## src/rtl/display_3bits_counter_ctrl.sv

```systemverilog
// Run/pause/clear controller for a 3-bit up/down counter feeding a 7-segment digit.
// Two debounced buttons drive a prescaled counting FSM; segments decode the count.
module display_3bits_counter_ctrl #(
    parameter int unsigned PRESCALE = 4,
    parameter int unsigned DEBOUNCE = 3,
    parameter bit          WRAP     = 1'b1
) (
    input  logic       input_clock1_1,
    input  logic       input_reset1_2,
    input  logic       input_btn_run_3,
    input  logic       input_btn_clear_4,
    input  logic       input_dir_5,
    output logic [2:0] output_count_6,
    output logic [1:0] output_state_7,
    output logic       output_tc_8,
    output logic [6:0] output_seg_9,
    output logic       output_dp_10
);

    localparam int unsigned PW = (PRESCALE > 1) ? $clog2(PRESCALE) : 1;
    localparam int unsigned DW = $clog2(DEBOUNCE + 1);
    localparam int unsigned NB = 2;

    typedef enum logic [1:0] {
        ST_IDLE  = 2'b00,
        ST_RUN   = 2'b01,
        ST_PAUSE = 2'b10,
        ST_DONE  = 2'b11
    } state_t;

    // button index 0 = run, 1 = clear
    logic [NB-1:0] btn_raw;
    logic [NB-1:0] btn_level;
    logic [NB-1:0] btn_press;
    logic [DW-1:0] btn_cnt [NB];

    state_t        state_q;
    state_t        state_nxt;
    logic [2:0]    count_q;
    logic [2:0]    count_nxt;
    logic [PW-1:0] presc_q;
    logic [PW-1:0] presc_nxt;
    logic          tc_q;
    logic          tc_nxt;
    logic          at_end;

    assign btn_raw = {input_btn_clear_4, input_btn_run_3};

    // Level flips only after DEBOUNCE consecutive disagreeing samples; press marks 0->1 flips.
    always_ff @(posedge input_clock1_1) begin
        if (input_reset1_2) begin
            btn_level <= '0;
            btn_press <= '0;
            for (int i = 0; i < NB; i++) begin
                btn_cnt[i] <= '0;
            end
        end else begin
            for (int i = 0; i < NB; i++) begin
                btn_press[i] <= 1'b0;
                if (btn_raw[i] != btn_level[i]) begin
                    if (btn_cnt[i] == DW'(DEBOUNCE - 1)) begin
                        btn_level[i] <= btn_raw[i];
                        btn_press[i] <= btn_raw[i];
                        btn_cnt[i]   <= '0;
                    end else begin
                        btn_cnt[i] <= btn_cnt[i] + DW'(1);
                    end
                end else begin
                    btn_cnt[i] <= '0;
                end
            end
        end
    end

    // State register together with the datapath registers it sequences.
    always_ff @(posedge input_clock1_1) begin
        if (input_reset1_2) begin
            state_q <= ST_IDLE;
            count_q <= '0;
            presc_q <= '0;
            tc_q    <= 1'b0;
        end else begin
            state_q <= state_nxt;
            count_q <= count_nxt;
            presc_q <= presc_nxt;
            tc_q    <= tc_nxt;
        end
    end

    assign at_end = input_dir_5 ? (count_q == 3'd7) : (count_q == 3'd0);

    always_comb begin
        state_nxt = state_q;
        count_nxt = count_q;
        presc_nxt = presc_q;
        tc_nxt    = 1'b0;
        if (btn_press[1]) begin
            state_nxt = ST_IDLE;
            count_nxt = '0;
            presc_nxt = '0;
        end else begin
            unique case (state_q)
                ST_IDLE: begin
                    if (btn_press[0]) begin
                        state_nxt = ST_RUN;
                        presc_nxt = '0;
                    end
                end
                ST_RUN: begin
                    if (presc_q == PW'(PRESCALE - 1)) begin
                        presc_nxt = '0;
                        tc_nxt    = at_end;
                        if (at_end && !WRAP) begin
                            state_nxt = ST_DONE;
                        end else begin
                            count_nxt = input_dir_5 ? (count_q + 3'd1) : (count_q - 3'd1);
                        end
                    end else begin
                        presc_nxt = presc_q + PW'(1);
                    end
                    // a pause coinciding with a step still takes the step
                    if (btn_press[0] && state_nxt == ST_RUN) begin
                        state_nxt = ST_PAUSE;
                    end
                end
                ST_PAUSE: begin
                    if (btn_press[0]) begin
                        state_nxt = ST_RUN;
                    end
                end
                ST_DONE: begin
                    state_nxt = ST_DONE;
                end
            endcase
        end
    end

    // Output decode: segments {g,f,e,d,c,b,a} and RUN indicator.
    always_comb begin
        output_seg_9 = 7'b0111111;
        output_dp_10 = (state_q == ST_RUN);
        unique case (count_q)
            3'd0: output_seg_9 = 7'b0111111;
            3'd1: output_seg_9 = 7'b0000110;
            3'd2: output_seg_9 = 7'b1011011;
            3'd3: output_seg_9 = 7'b1001111;
            3'd4: output_seg_9 = 7'b1100110;
            3'd5: output_seg_9 = 7'b1101101;
            3'd6: output_seg_9 = 7'b1111101;
            3'd7: output_seg_9 = 7'b0000111;
        endcase
    end

    assign output_count_6 = count_q;
    assign output_state_7 = state_q;
    assign output_tc_8    = tc_q;

endmodule

```

## config.mk

```make
export PLATFORM = asap7
export DESIGN_NAME = display_3bits_counter_ctrl
export DESIGN_NICKNAME = d
export VERILOG_FILES = /design/src/rtl/display_3bits_counter_ctrl.sv
export SDC_FILE = /design/constraint.sdc
export NUM_CORES = 1
export LEC_CHECK = 0
export BUFFER_PORTS_ARGS = -buffer_cell BUFx2_ASAP7_75t_R
export CORE_MARGIN = 2
export CORE_UTILIZATION = 53
export CORNER = WC
export CTS_BUF_LIST = BUFx2_ASAP7_75t_R BUFx4_ASAP7_75t_R BUFx8_ASAP7_75t_R
export DETAILED_ROUTE_END_ITERATION = 16
export PLACE_DENSITY = 0.84
export RECOVER_POWER = 25
export SYNTH_ARGS = -nofsm -noshare
export SYNTH_HDL_FRONTEND = slang
export SYNTH_SLANG_ARGS = --single-unit
export TNS_END_PERCENT = 1
```

## constraint.sdc

```tcl
# times in ps, capacitances in fF
create_clock -name input_clock1_1 -period 330 [get_ports input_clock1_1]
set_input_delay 16.5 -clock input_clock1_1 [delete_from_list [all_inputs] [get_ports input_clock1_1]]
set_output_delay 16.5 -clock input_clock1_1 [all_outputs]
set_load 0.5 [all_outputs]
```

==> results of run 1 <==
## repair_timing
item | in CTS | in global routing
hold buffers | 5 | 0
endpoints found under the hold margin | 8 | 0
setup buffers | 1 | 1
endpoints found under the setup margin | 8 | 13
gates resized for setup | 3 | 8
pin swaps | 3 | 3
## routing by layer
| metal | wire length, um | part of all wire [%] | track usage, % | up-vias |
|---|---|---|---|---|
| M1 | - | - | - | 559 |
| M6 | 0 | 0 | 0 | 0 |
| M2 | 110 | 31 | 8.01 | 751 |
| M3 | 194 | 55 | 10.2 | 99 |
| M5 | 7 | 2.0 | 1.21 | 0 |
| M7 | 0 | 0 | 0 | - |
| M4 | 37 | 11 | 1.72 | 16 |
## logic make-up after synthesis
group	after synthesis	share of synthesized area (%)
flops	23	36.6
xor+xnor	6	5.41
buf+inv	35	11.5
compound gates	33	21.0
simple gates	51	25.5
## sequential cells by signal, summed over array words and instances (netlist names)
name	cells
btn_cnt	4
output_tc_8	1
btn_press	2
presc_q	2
btn_level	2
output_count_6	3
output_state_7	2
output_seg_9	7
## final timing paths
kind	end	slack [ps]	cells after the start
max	output_seg_9[5]$_DFF_P_	-9	6
min	btn_level[0]$_SDFFE_PP0P_	15	3
max reg2reg	output_seg_9[5]$_DFF_P_	-9	6
min reg2reg	btn_cnt[0][0]$_SDFF_PP0_	93	1
## metrics by stage
step,power [mW],hold WS (ps)
4_1_cts,0.105,16.1
6_report,0.105,15.3
5_1_grt,0.108,10.3
2_1_floorplan,0.0762,27.6
3_3_place_gp,0.0771,59.4
3_5_place_dp,0.0774,61.2
## power groups by stage
stage	combinational [mW]	clock [mW]	sequential, mW
6_report	0.00868	0.0295	0.0670
5_1_grt	0.00898	0.0317	0.0671
4_1_cts	0.00850	0.0293	0.0669
3_5_place_dp	0.00768	0	0.0697
3_3_place_gp	0.00747	0	0.0697
2_1_floorplan	0.00655	0	0.0696
## critical path: cells and delay by family (launching register included)
kind            cells  cell delay (ps)
buf+inv             2               61
compound gates      2               45
flops               1              111
simple gates        2              102
## Yosys cell counts (2+ instances only)
master and number:
AND3x1 4, INVx2 2, OR3x1 9, AO21x1 9, OAI21x1 3, INVx1 18
AOI21x1 3, BUFx2 10, XNOR2x2 3, BUFx3 2, AND4x1 6, XNOR2x1 2
OR2x2 2, NAND2x1 14, DFFHQNx1 23, AND5x1 2, AOI211x1 3, OA211x2 6
OA21x2 5, AND2x2 10, OR4x1 2
## area by class of cell
type | instances | area [um2] | share of cell area, %
tap | 42 | 1.22 | 5.44
timing repair buffer | 43 | 3.51 | 15.6
clock buffer | 4 | 0.292 | 1.29
inverter | 22 | 1.08 | 4.79
multi-input combinational | 90 | 9.70 | 43.0
sequential | 23 | 6.72 | 29.8
==> results.md, run 1 <==
* Most common cell after layout, fill and taps aside: BUFx2
* Fin. Hold Viols at 0
* Worst path max stage delay at 111 ps
* Crit-path cells: INVx3 -> OR4x1 -> BUFx6f -> OA21x2 -> AND2x4 -> OAI21x1
* Layout cell share with drive strength beyond 1 at about 46%
* Crit path DAT at just under 400 ps
* Syn avg cell area at ~0.12 um2
* Layout area overhead at 22.9%
* Final Util at around 70%
* Min cycle time layout at between 300 and 400 ps
* Max Cap Viol at 0
* TNS Setup at -25.9 ps
* Clock Power Share at 28.1%
* Largest net degree at the start of global routing at 17
* Die ar. at 97.6 um2
* Slew @ Worst Pin at 102 ps
* Setup crit start: output_state_7[1]$_SDFFE_PP0P_
* Worst-path clk slew at between 60 and 70 ps
* Ports at 19
* Final Setup Violations at 5
* Final Worst Setup Slack at -9.36 ps
* Type of the worst min-delay path: primary input to register
* Post-route ant nets at 0
* DR vias at 1425
* Synth area leader: DFFHQNx1
* Max Slew Vio Count at 0
* Final clock skew at 6.59 ps
* Unrepaired setup endpoints after global routing: yes
* Pre-Repair DR Iteration Count at 2
* Reg power frac at 63.7%
* Distinct cells, synth at 31
* Critical Path Start Type: register
* CTS Buf Count at 3
* DRC at 0
* Ys Warns at 1
* Clock sink count at 23
* Sequential element share of the synthesized area at approximately 37%
* Cell Pwr Density at roughly 4700 nW/um2
* # port buffers at 18
* Fin nets at 188
* Clk buf depth at 2
* Worst-Skew Late Latency at 73 ps
* Setup crit end kind: register
* Post-synthesis cell count at about 150
* Master of the slowest instance on the critical path: DFFHQNx1
* H-tree levels at 1
* Final cell area excluding filler cells at 22.5 um2
* WL final at between 300 and 400 um
* Row count at 21
* Top cell type's share of synthesized area at about 37%
* Hold_sp: input_btn_run_3
* Synth Flop Type: DFFHQNx1
* Net Sw Power at between 0.02 and 0.03 mW
* Critical path class: register to register
* Cell-internal power at 0.0796 mW
* Worst relative slew slack at between 60% and 70%
* Finished Layout Cells at 224
* Yosys reg bits at 23
* Global-route wire length before repair at 580 um
* Mapped Area at roughly 18 um2
* Maximum VDD drop at roughly 2800 uV
* Die width at 9.88 um
* Ys async rst share at 0%
* Period utilization at 103%
* Root buf cell: BUFx2
* Core ar. at 32.8 um2
* Combinational share of power at 8.3%
* DP Area at around 21 um2
* Achievable Freq at approximately 3 GHz
* Vias in the first global route at between 1000 and 1500
* DR iter-0 viols at 32
* Reg2Reg Launch Point: output_state_7[1]$_SDFFE_PP0P_
* DP HPWL at approximately 270 um
* Failing checks: negative setup slack
* Net Count, Synth at 153
* Leakage power at between 300 and 400 nW
* Gpl congestion at 0.495
* Post-DR wirelength/cell at roughly 1.6 um
* Switching share of total power at between 20% and 30%
* Most frequent cells in the layout: 39 x BUFx2, 22 x DFFHQNx1, 17 x INVx1
* Placed Cells at roughly 210
* Dominant cells by area after synthesis: DFFHQNx1 37%, NAND2x1 6.7%, AND2x2 4.8%, AO21x1 4.3%, INVx1 4.3%
* Chip height at just under 10 um
* Via density at approximately 6.4
* Filler Cells Inserted at 153
* Req. time, crit path at between 300 and 400 ps
* Initial core utilization at roughly 56%
* Pre-CTS setup slack at -7.26 ps
* Total gr overflow at 0
* CTS tree: built
* Diodes inserted at 0
* Tot GR Track Use at approximately 4.4%
* Status: complete, but fails checks
* CP max FO at 5
No activity file was read; power rests on OpenSTA's default activity.
==> run 2, diff against run 1 <==
Settings changed: ABC_AREA from default to 1, CORE_UTILIZATION 53 to 52, PLACE_DENSITY 0.84 to 0.83.
==> run 2 against run 1 <==
- the run still ends with negative setup slack unresolved
- worst hold slack got worse by 13 ps
- register-to-register slack lost 30 ps
- sequential power about the same
- synthesized cell count down 17%
- critical endpoint is now output_seg_9[3]$_DFF_P_
==> results.md, run 2 <==
* Crit-path cells: INVx5 -> NOR2x2 -> BUFx3 -> NAND3x1 -> AOI21x1 -> BUFx2 -> NAND2x1 -> NAND2x1 -> OAI21x1
* Max Slew Vio Count at 0 (unchanged)
* Final Setup Violations at 9 (+4)
* Filler Cells Inserted at 154 (+0.65%)
* Post-route ant nets at 0 (unchanged)
* Layout cell share with drive strength beyond 1 at 48.0% (+2.4 points)
* Max reg flops at 7 (unchanged)
* Chip height at 9.56 um (-3.2%)
* DRC at 0 (unchanged)
* Die ar. at 91.4 um2 (-6.4%)
* Final clock skew at 6.78 ps (+0.192 ps)
* CP max FO at 3 (-2)
* Worst-Skew Late Latency at 71 ps (-2 ps)
* Post-DR wirelength/cell at 1.19 um (-24%)
* Max Cap Viol at 0 (unchanged)
* Placed Cells at 199 (-6.6%)
* Tot GR Track Use at 3.72% (-0.69 points)
* Leakage power at 288 nW (-13%)
* Final cell area excluding filler cells at 21.0 um2 (-6.7%)
* Total gr overflow at 0 (unchanged)
* Core ar. at 29.7 um2 (-9.2%)
* Gpl congestion at 0.491 (-0.83%)
* WL final at 254 um (-27%)
* Sequential element share of the synthesized area at 41.7% (+5.1 points)
* Synth area leader: DFFHQNx1
* Post-synthesis cell count at 123 (-17%)
* Largest delay share family, worst path: flip-flops
* Critical path class: register to register
* Post-synth top cells: 23 x DFFHQNx1, 22 x INVx1, 15 x NAND2x1, 7 x NOR2x1, 6 x AOI21x1
* Top cell type's share of synthesized area at 41.7% (+5.1 points)
* Die width at 9.56 um (-3.2%)
* Type of the worst min-delay path: primary input to register
* Initial core utilization at 54.1% (-1.9 points)
* Synth Flop Type: DFFHQNx1
* CTS tree: built
* Root buf cell: BUFx2
* Req. time, crit path at 380 ps (-3 ps)
* Cell Pwr Density at 4860 nW/um2 (+4.1%)
* Syn avg cell area at 0.131 um2 (+5.6%)
* Unrepaired setup endpoints after global routing: yes
* Finished Layout Cells at 213 (-4.9%)
* Achievable Freq at 2.71 GHz (-8.1%)
* H-tree levels at 1 (unchanged)
* Crit path DAT at 419 ps (+27 ps)
* Clock sink count at 23 (unchanged)
* DP HPWL at 214 um (-21%)
* Worst-path clk slew at 57 ps (-4 ps)
* Most common cell after layout, fill and taps aside: BUFx2
* Global-route wire length before repair at 450 um (-22%)
* Via density at 5.23 (-18%)
* Yosys reg bits at 23 (unchanged)
* Pre-Repair DR Iteration Count at 2 (unchanged)
* Critical Path Start Type: register
* Status: complete, but fails checks
* CP Buf/Inv Count at 3 (+1)
* Mapped Area at 16.1 um2 (-12%)
* Distinct cells, synth at 26 (-16%)
* Ys async rst share at 0% (unchanged)
* Worst path max stage delay at 110 ps (about the same)
* Fin nets at 179 (-4.8%)
* Slew @ Worst Pin at 88.7 ps (-13.7 ps)
* Worst relative slew slack at 72.3% (+4.3 points)
* Diodes inserted at 0 (unchanged)
* Most frequent cells in the layout: 47 x BUFx2, 23 x DFFHQNx1, 21 x INVx1
* Largest net degree at the start of global routing at 14 (-3)
* Ys Warns at 1 (unchanged)
* Setup crit end kind: register
* Clk buf depth at 2 (unchanged)
* Final Worst Setup Slack at -39.1 ps (-29.8 ps)
* Critical Path Most Common Cell: NAND2x1
* # port buffers at 18 (unchanged)
* DP Area at 19.8 um2 (-7.5%)
* Period utilization at 112% (+9.0 points)
* CTS Buf Count at 3 (unchanged)
* Fin. Hold Viols at 0 (unchanged)
* Vias in the first global route at 1129 (-18%)
* Most common cell in the netlist: DFFHQNx1
* Ports at 19 (unchanged)
* DR iter-0 viols at 8 (-75%)
* Maximum VDD drop at 3150 uV (+13%)
* Dominant cells by area after synthesis: DFFHQNx1 42%, NAND2x1 8.2%, INVx1 6.0%, AOI21x1 4.4%, NAND3x1 4.0%
* Failing checks: negative setup slack
* Min cycle time layout at 369 ps (+29.8 ps)
* Row count at 20 (-4.8%)
* Layout area overhead at 30.7%
* Net Count, Synth at 128 (-16%)
* Master of the slowest instance on the critical path: DFFHQNx1
* DR vias at 1113 (-22%)
run 2: stage by stage:
stage	setup TNS [ps]	power, mW	setup WS [ps]	util [%]	hold WS (ps)
6_report	-276	0.102	-39.1	70.7	2.49
5_1_grt	-399	0.105	-57.1	70.7	0.564
2_1_floorplan	-364	0.0749	-62.9	-	27.6
3_3_place_gp	-207	0.0771	-36.3	66.6	58.6
4_1_cts	-264	0.102	-39.9	70.4	1.87
3_5_place_dp	-229	0.0773	-38.6	66.6	60.7
run 2: cell type report:
class                      count  area, um2  area share, %
clock buffer                   3      0.219           1.04
tap                           40       1.17           5.55
sequential                    23       6.71           31.9
clock inverter                 1     0.0583          0.277
inverter                      27       1.33           6.31
timing repair buffer          52       3.97           18.9
multi-input combinational     67       7.58           36.1
run 2: report_power, final:
group	internal (mW)	switching [mW]
Clock	0.00802	0.0188
Combinational	0.00434	0.00389
Sequential	0.0658	0.00103
run 2: kinds of logic (layout without fill, tap and decap cells):
kind of cell	Yosys count	after routing	synth area share, %
flip-flops	23	23	41.7
buffers and inverters	33	83	11.5
XOR/XNOR	5	5	4.99
AO/OA/AOI/OAI	21	21	15.2
AND/OR/NAND/NOR	41	41	26.6
run 2: final timing paths:
path,from,endpoint,slack [ps],depth (start not counted)
setup / recovery,output_state_7[1]$_SDFFE_PP0P_,output_seg_9[3]$_DFF_P_,-39,9
hold / removal,input_reset1_2,btn_cnt[0][1]$_SDFF_PP0_,2,4
setup reg to reg,output_state_7[1]$_SDFFE_PP0P_,output_seg_9[3]$_DFF_P_,-39,9
hold reg to reg,btn_cnt[0][1]$_SDFF_PP0_,btn_cnt[0][1]$_SDFF_PP0_,94,1
run 2: worst min-delay path, cell delays in order:
cell and delay, ps:
BUFx2 19, BUFx2 26, INVx2 15, AND4x1 26
run 2: routing by layer:
metal | wire, um | part of all wire, % | global-route usage, % | up-vias
M2 | 89 | 35 | 6.66 | 585
M4 | 18 | 7.1 | 1.50 | 15
M3 | 138 | 54 | 8.52 | 33
M1 | - | - | - | 480
M7 | 0 | 0 | 0 | -
M6 | 0 | 0 | 0 | 0
M5 | 8 | 3.1 | 1.15 | 0
run 2: what timing repair did:
action | 4_1_cts | 5_1_grt
resized for setup | 5 | 1
pin swaps | 4 | 2
hold buffers | 6 | 0
hold endpoints to repair | 8 | 0
setup buffers | 3 | 1
setup endpoints to repair | 8 | 10
==> run 3, diff against run 2 <==
Settings changed: PLACE_DENSITY 0.83 to 0.8.
==> run 3 against run 2 <==
- maximum frequency fell by 0.70%
- clock power about the same
- the flow still finishes with violations (negative setup slack)
- largest cell class unchanged
- sequential power hardly changed
- critical path type unchanged
- register-to-register slack worse by 3 ps
- worst hold slack lost 0.62 ps
- worst setup slack got worse by 2.6 ps
- final cell count shrank 0.47%
- first-iteration DRC count increased by 63%
- design area decreased by 0.35%
- total power is essentially flat
- clock-buffer cell count did not move
==> results.md, run 3 (synthesized netlist as in run 2, its figures left out) <==
* # port buffers at 18 (unchanged)
* Cell Pwr Density at 4870 nW/um2 (+0.31%)
* Final cell area excluding filler cells at 21.0 um2 (-0.35%)
* Ports at 19 (unchanged)
* Worst-Skew Late Latency at 72 ps (about the same)
* Total gr overflow at 0 (unchanged)
* Achievable Freq at 2.69 GHz (-0.70%)
* Clock sink count at 23 (unchanged)
* Switching share of total power at 23.3% (+0.072 points)
* Max Cap Viol at 0 (unchanged)
* Row count at 20 (unchanged)
* CP max FO at 4 (+1)
* Largest net degree at the start of global routing at 14 (unchanged)
* Diodes inserted at 0 (unchanged)
* Pre-CTS setup slack at -42.3 ps (-3.74 ps)
* Crit path to: output_seg_9[5]$_DFF_P_
* Reg2reg end: output_seg_9[5]$_DFF_P_
* Period utilization at 113% (+0.78 points)
* Reg power frac at 65.5% (about the same)
* Routed wl M4 at 14 um (-22%)
* Leakage power at 288 nW (about the same)
* Min cycle time layout at 372 ps (+2.59 ps)
* Max reg flops at 7 (unchanged)
* Gpl congestion at 0.507 (+3.3%)
* Crit path DAT at 423 ps (+3 ps)
* Layout area overhead at 30.3%
* Worst relative slew slack at 72.6% (+0.31 points)
* Wire length on M3 at 141 um (+2.2%)
* Master of the slowest instance on the critical path: DFFHQNx1
* Worst-path clk slew at 61 ps (+4 ps)
* Post-route ant nets at 0 (unchanged)
* Setup crit start: output_state_7[1]$_SDFFE_PP0P_
* Post-DR wirelength/cell at 1.22 um (+2.1%)
* Die width at 9.56 um (unchanged)
* Reg2Reg Launch Point: output_state_7[1]$_SDFFE_PP0P_
* Most common cell after layout, fill and taps aside: BUFx2
* Global-route wire length before repair at 446 um (-0.89%)
* Most frequent cells in the layout: 45 x BUFx2, 23 x DFFHQNx1, 19 x INVx1
* Worst path max stage delay at 110 ps (about the same)
* Max Slew Vio Count at 0 (unchanged)
* Top Metal Used: M5
* Critical path class: register to register
* Clk buf depth at 2 (unchanged)
* Tot GR Track Use at 3.68% (-0.040 points)
* Die ar. at 91.4 um2 (unchanged)
* Fin. Hold Viols at 0 (unchanged)
* Finished Layout Cells at 212 (-0.47%)
* Unrepaired setup endpoints after global routing: yes
* Reg2reg setup slack at -42 ps (-3 ps)
* Net Sw Power at 0.0237 mW (+0.27%)
* DR vias at 1096 (-1.5%)
* Core ar. at 29.7 um2 (unchanged)
* Type of the worst min-delay path: primary input to register
* Setup crit end kind: register
* Clock Power Share at 26.3% (about the same)
* Pre-Repair DR Iteration Count at 2 (unchanged)
* Initial core utilization at 54.1% (unchanged)
* Via density at 5.17 (-1.1%)
* Root buf cell: BUFx2
* DR iter-0 viols at 13 (+5)
* Chip height at 9.56 um (unchanged)
* M2 WL at 92 um (+3.4%)
* Cell-internal power at 0.0781 mW (-0.13%)
* Critical Path Start Type: register
* Combinational share of power at 8.2% (about the same)
* Critical Path Most Common Cell: INVx2
* Placed Cells at 200 (+0.50%)
* Final clock skew at 8.02 ps (+1.24 ps)
* Req. time, crit path at 381 ps (about the same)
* R2R cell count at 9 (unchanged)
* Final Worst Setup Slack at -41.7 ps (-2.59 ps)
* WL final at 258 um (+1.6%)
* H-tree levels at 1 (unchanged)
* Vias in the first global route at 1068 (-5.4%)
* Maximum VDD drop at 3690 uV (+17%)
* CTS tree: built
* Hold_ws at 1.87 ps (-0.623 ps)
* CTS Buf Count at 3 (unchanged)
* DP Area at 19.9 um2 (+0.37%)
* Failing checks: negative setup slack
* Crit-path cells: INVx5 -> NOR2x2 -> NAND2x2 -> NOR2x1 -> XOR2x2 -> INVx2 -> AOI21x1 -> INVx2 -> NAND2x1
* Fin nets at 178 (-0.56%)
* DP HPWL at 218 um (+2.2%)
* Status: complete, but fails checks
* DRC at 0 (unchanged)
* Final Setup Violations at 8 (-1)
* Slew @ Worst Pin at 87.7 ps (-0.995 ps)
* Layout cell share with drive strength beyond 1 at 48.8% (+0.86 points)
[run 3: changes by cell type in the layout (fill, tap and decap cells not counted), sizes merged]
| cell | delta |
|---|---|
| BUF | -1 |
[run 3: power by group through the flow]
| stage | combinational (mW) | clock (mW) | sequential [mW] |
|---|---|---|---|
| 2_1_floorplan | 0.00525 | 0 | 0.0696 |
| 5_1_grt | 0.00878 | 0.0288 | 0.0670 |
| 3_5_place_dp | 0.00752 | 0 | 0.0697 |
| 3_3_place_gp | 0.00734 | 0 | 0.0696 |
| 4_1_cts | 0.00837 | 0.0271 | 0.0669 |
| 6_report | 0.00835 | 0.0269 | 0.0669 |
[run 3: how the worst min path moves through the flow]
stage,startpoint,endpoint,slack (ps),depth (start not counted)
2_1_floorplan,input_btn_run_3,btn_press[0]$_SDFF_PP0_,28,1
3_3_place_gp,input_btn_clear_4,btn_press[1]$_SDFF_PP0_,59,2
3_5_place_dp,input_btn_run_3,btn_press[0]$_SDFF_PP0_,60,2
4_1_cts,input_reset1_2,btn_cnt[1][0]$_SDFF_PP0_,1,4
5_1_grt,input_reset1_2,btn_cnt[0][1]$_SDFF_PP0_,3,4
6_report,input_reset1_2,btn_cnt[1][0]$_SDFF_PP0_,2,4
[run 3: routing by layer]
layer,GRT usage [%],up-vias
M1,-,478
M2,7.33,569
M3,7.98,35
M4,1.36,14
M5,1.01,0
M6,0,0
M7,0,-
[run 3: repair_timing]
action,CTS,global route
hold endpoints to repair,8,0
hold buffers,7,0
pin swaps,5,2
resized for setup,4,6
setup endpoints to repair,10,11
gates cloned,0,0
setup buffers,0,1
[run 3: cell type report]
cell class                      count  area (um2)
Fill cell                         165        8.79
Clock inverter                      1      0.0583
Tap cell                           40        1.17
Multi-Input combinational cell     67        7.58
Sequential cell                    23        6.71
Clock buffer                        3       0.219
Timing Repair Buffer               51        3.85
Inverter                           27        1.37
[run 3: critical path: cells and delay by family, from the launching register on]
kind | cells | cell delay [ps]
flops | 1 | 110
simple gates | 4 | 96
xor+xnor | 1 | 60
buf+inv | 3 | 58
compound gates | 1 | 26
[run 3: per-stage QoR]
stage / power, mW / utilization (%) / setup TNS (ps)
3_3_place_gp: 0.0770 / 66.9 / -207
3_5_place_dp: 0.0772 / 66.9 / -251
4_1_cts: 0.102 / 69.9 / -259
2_1_floorplan: 0.0749 / - / -364
6_report: 0.102 / 70.4 / -286
5_1_grt: 0.105 / 70.4 / -397
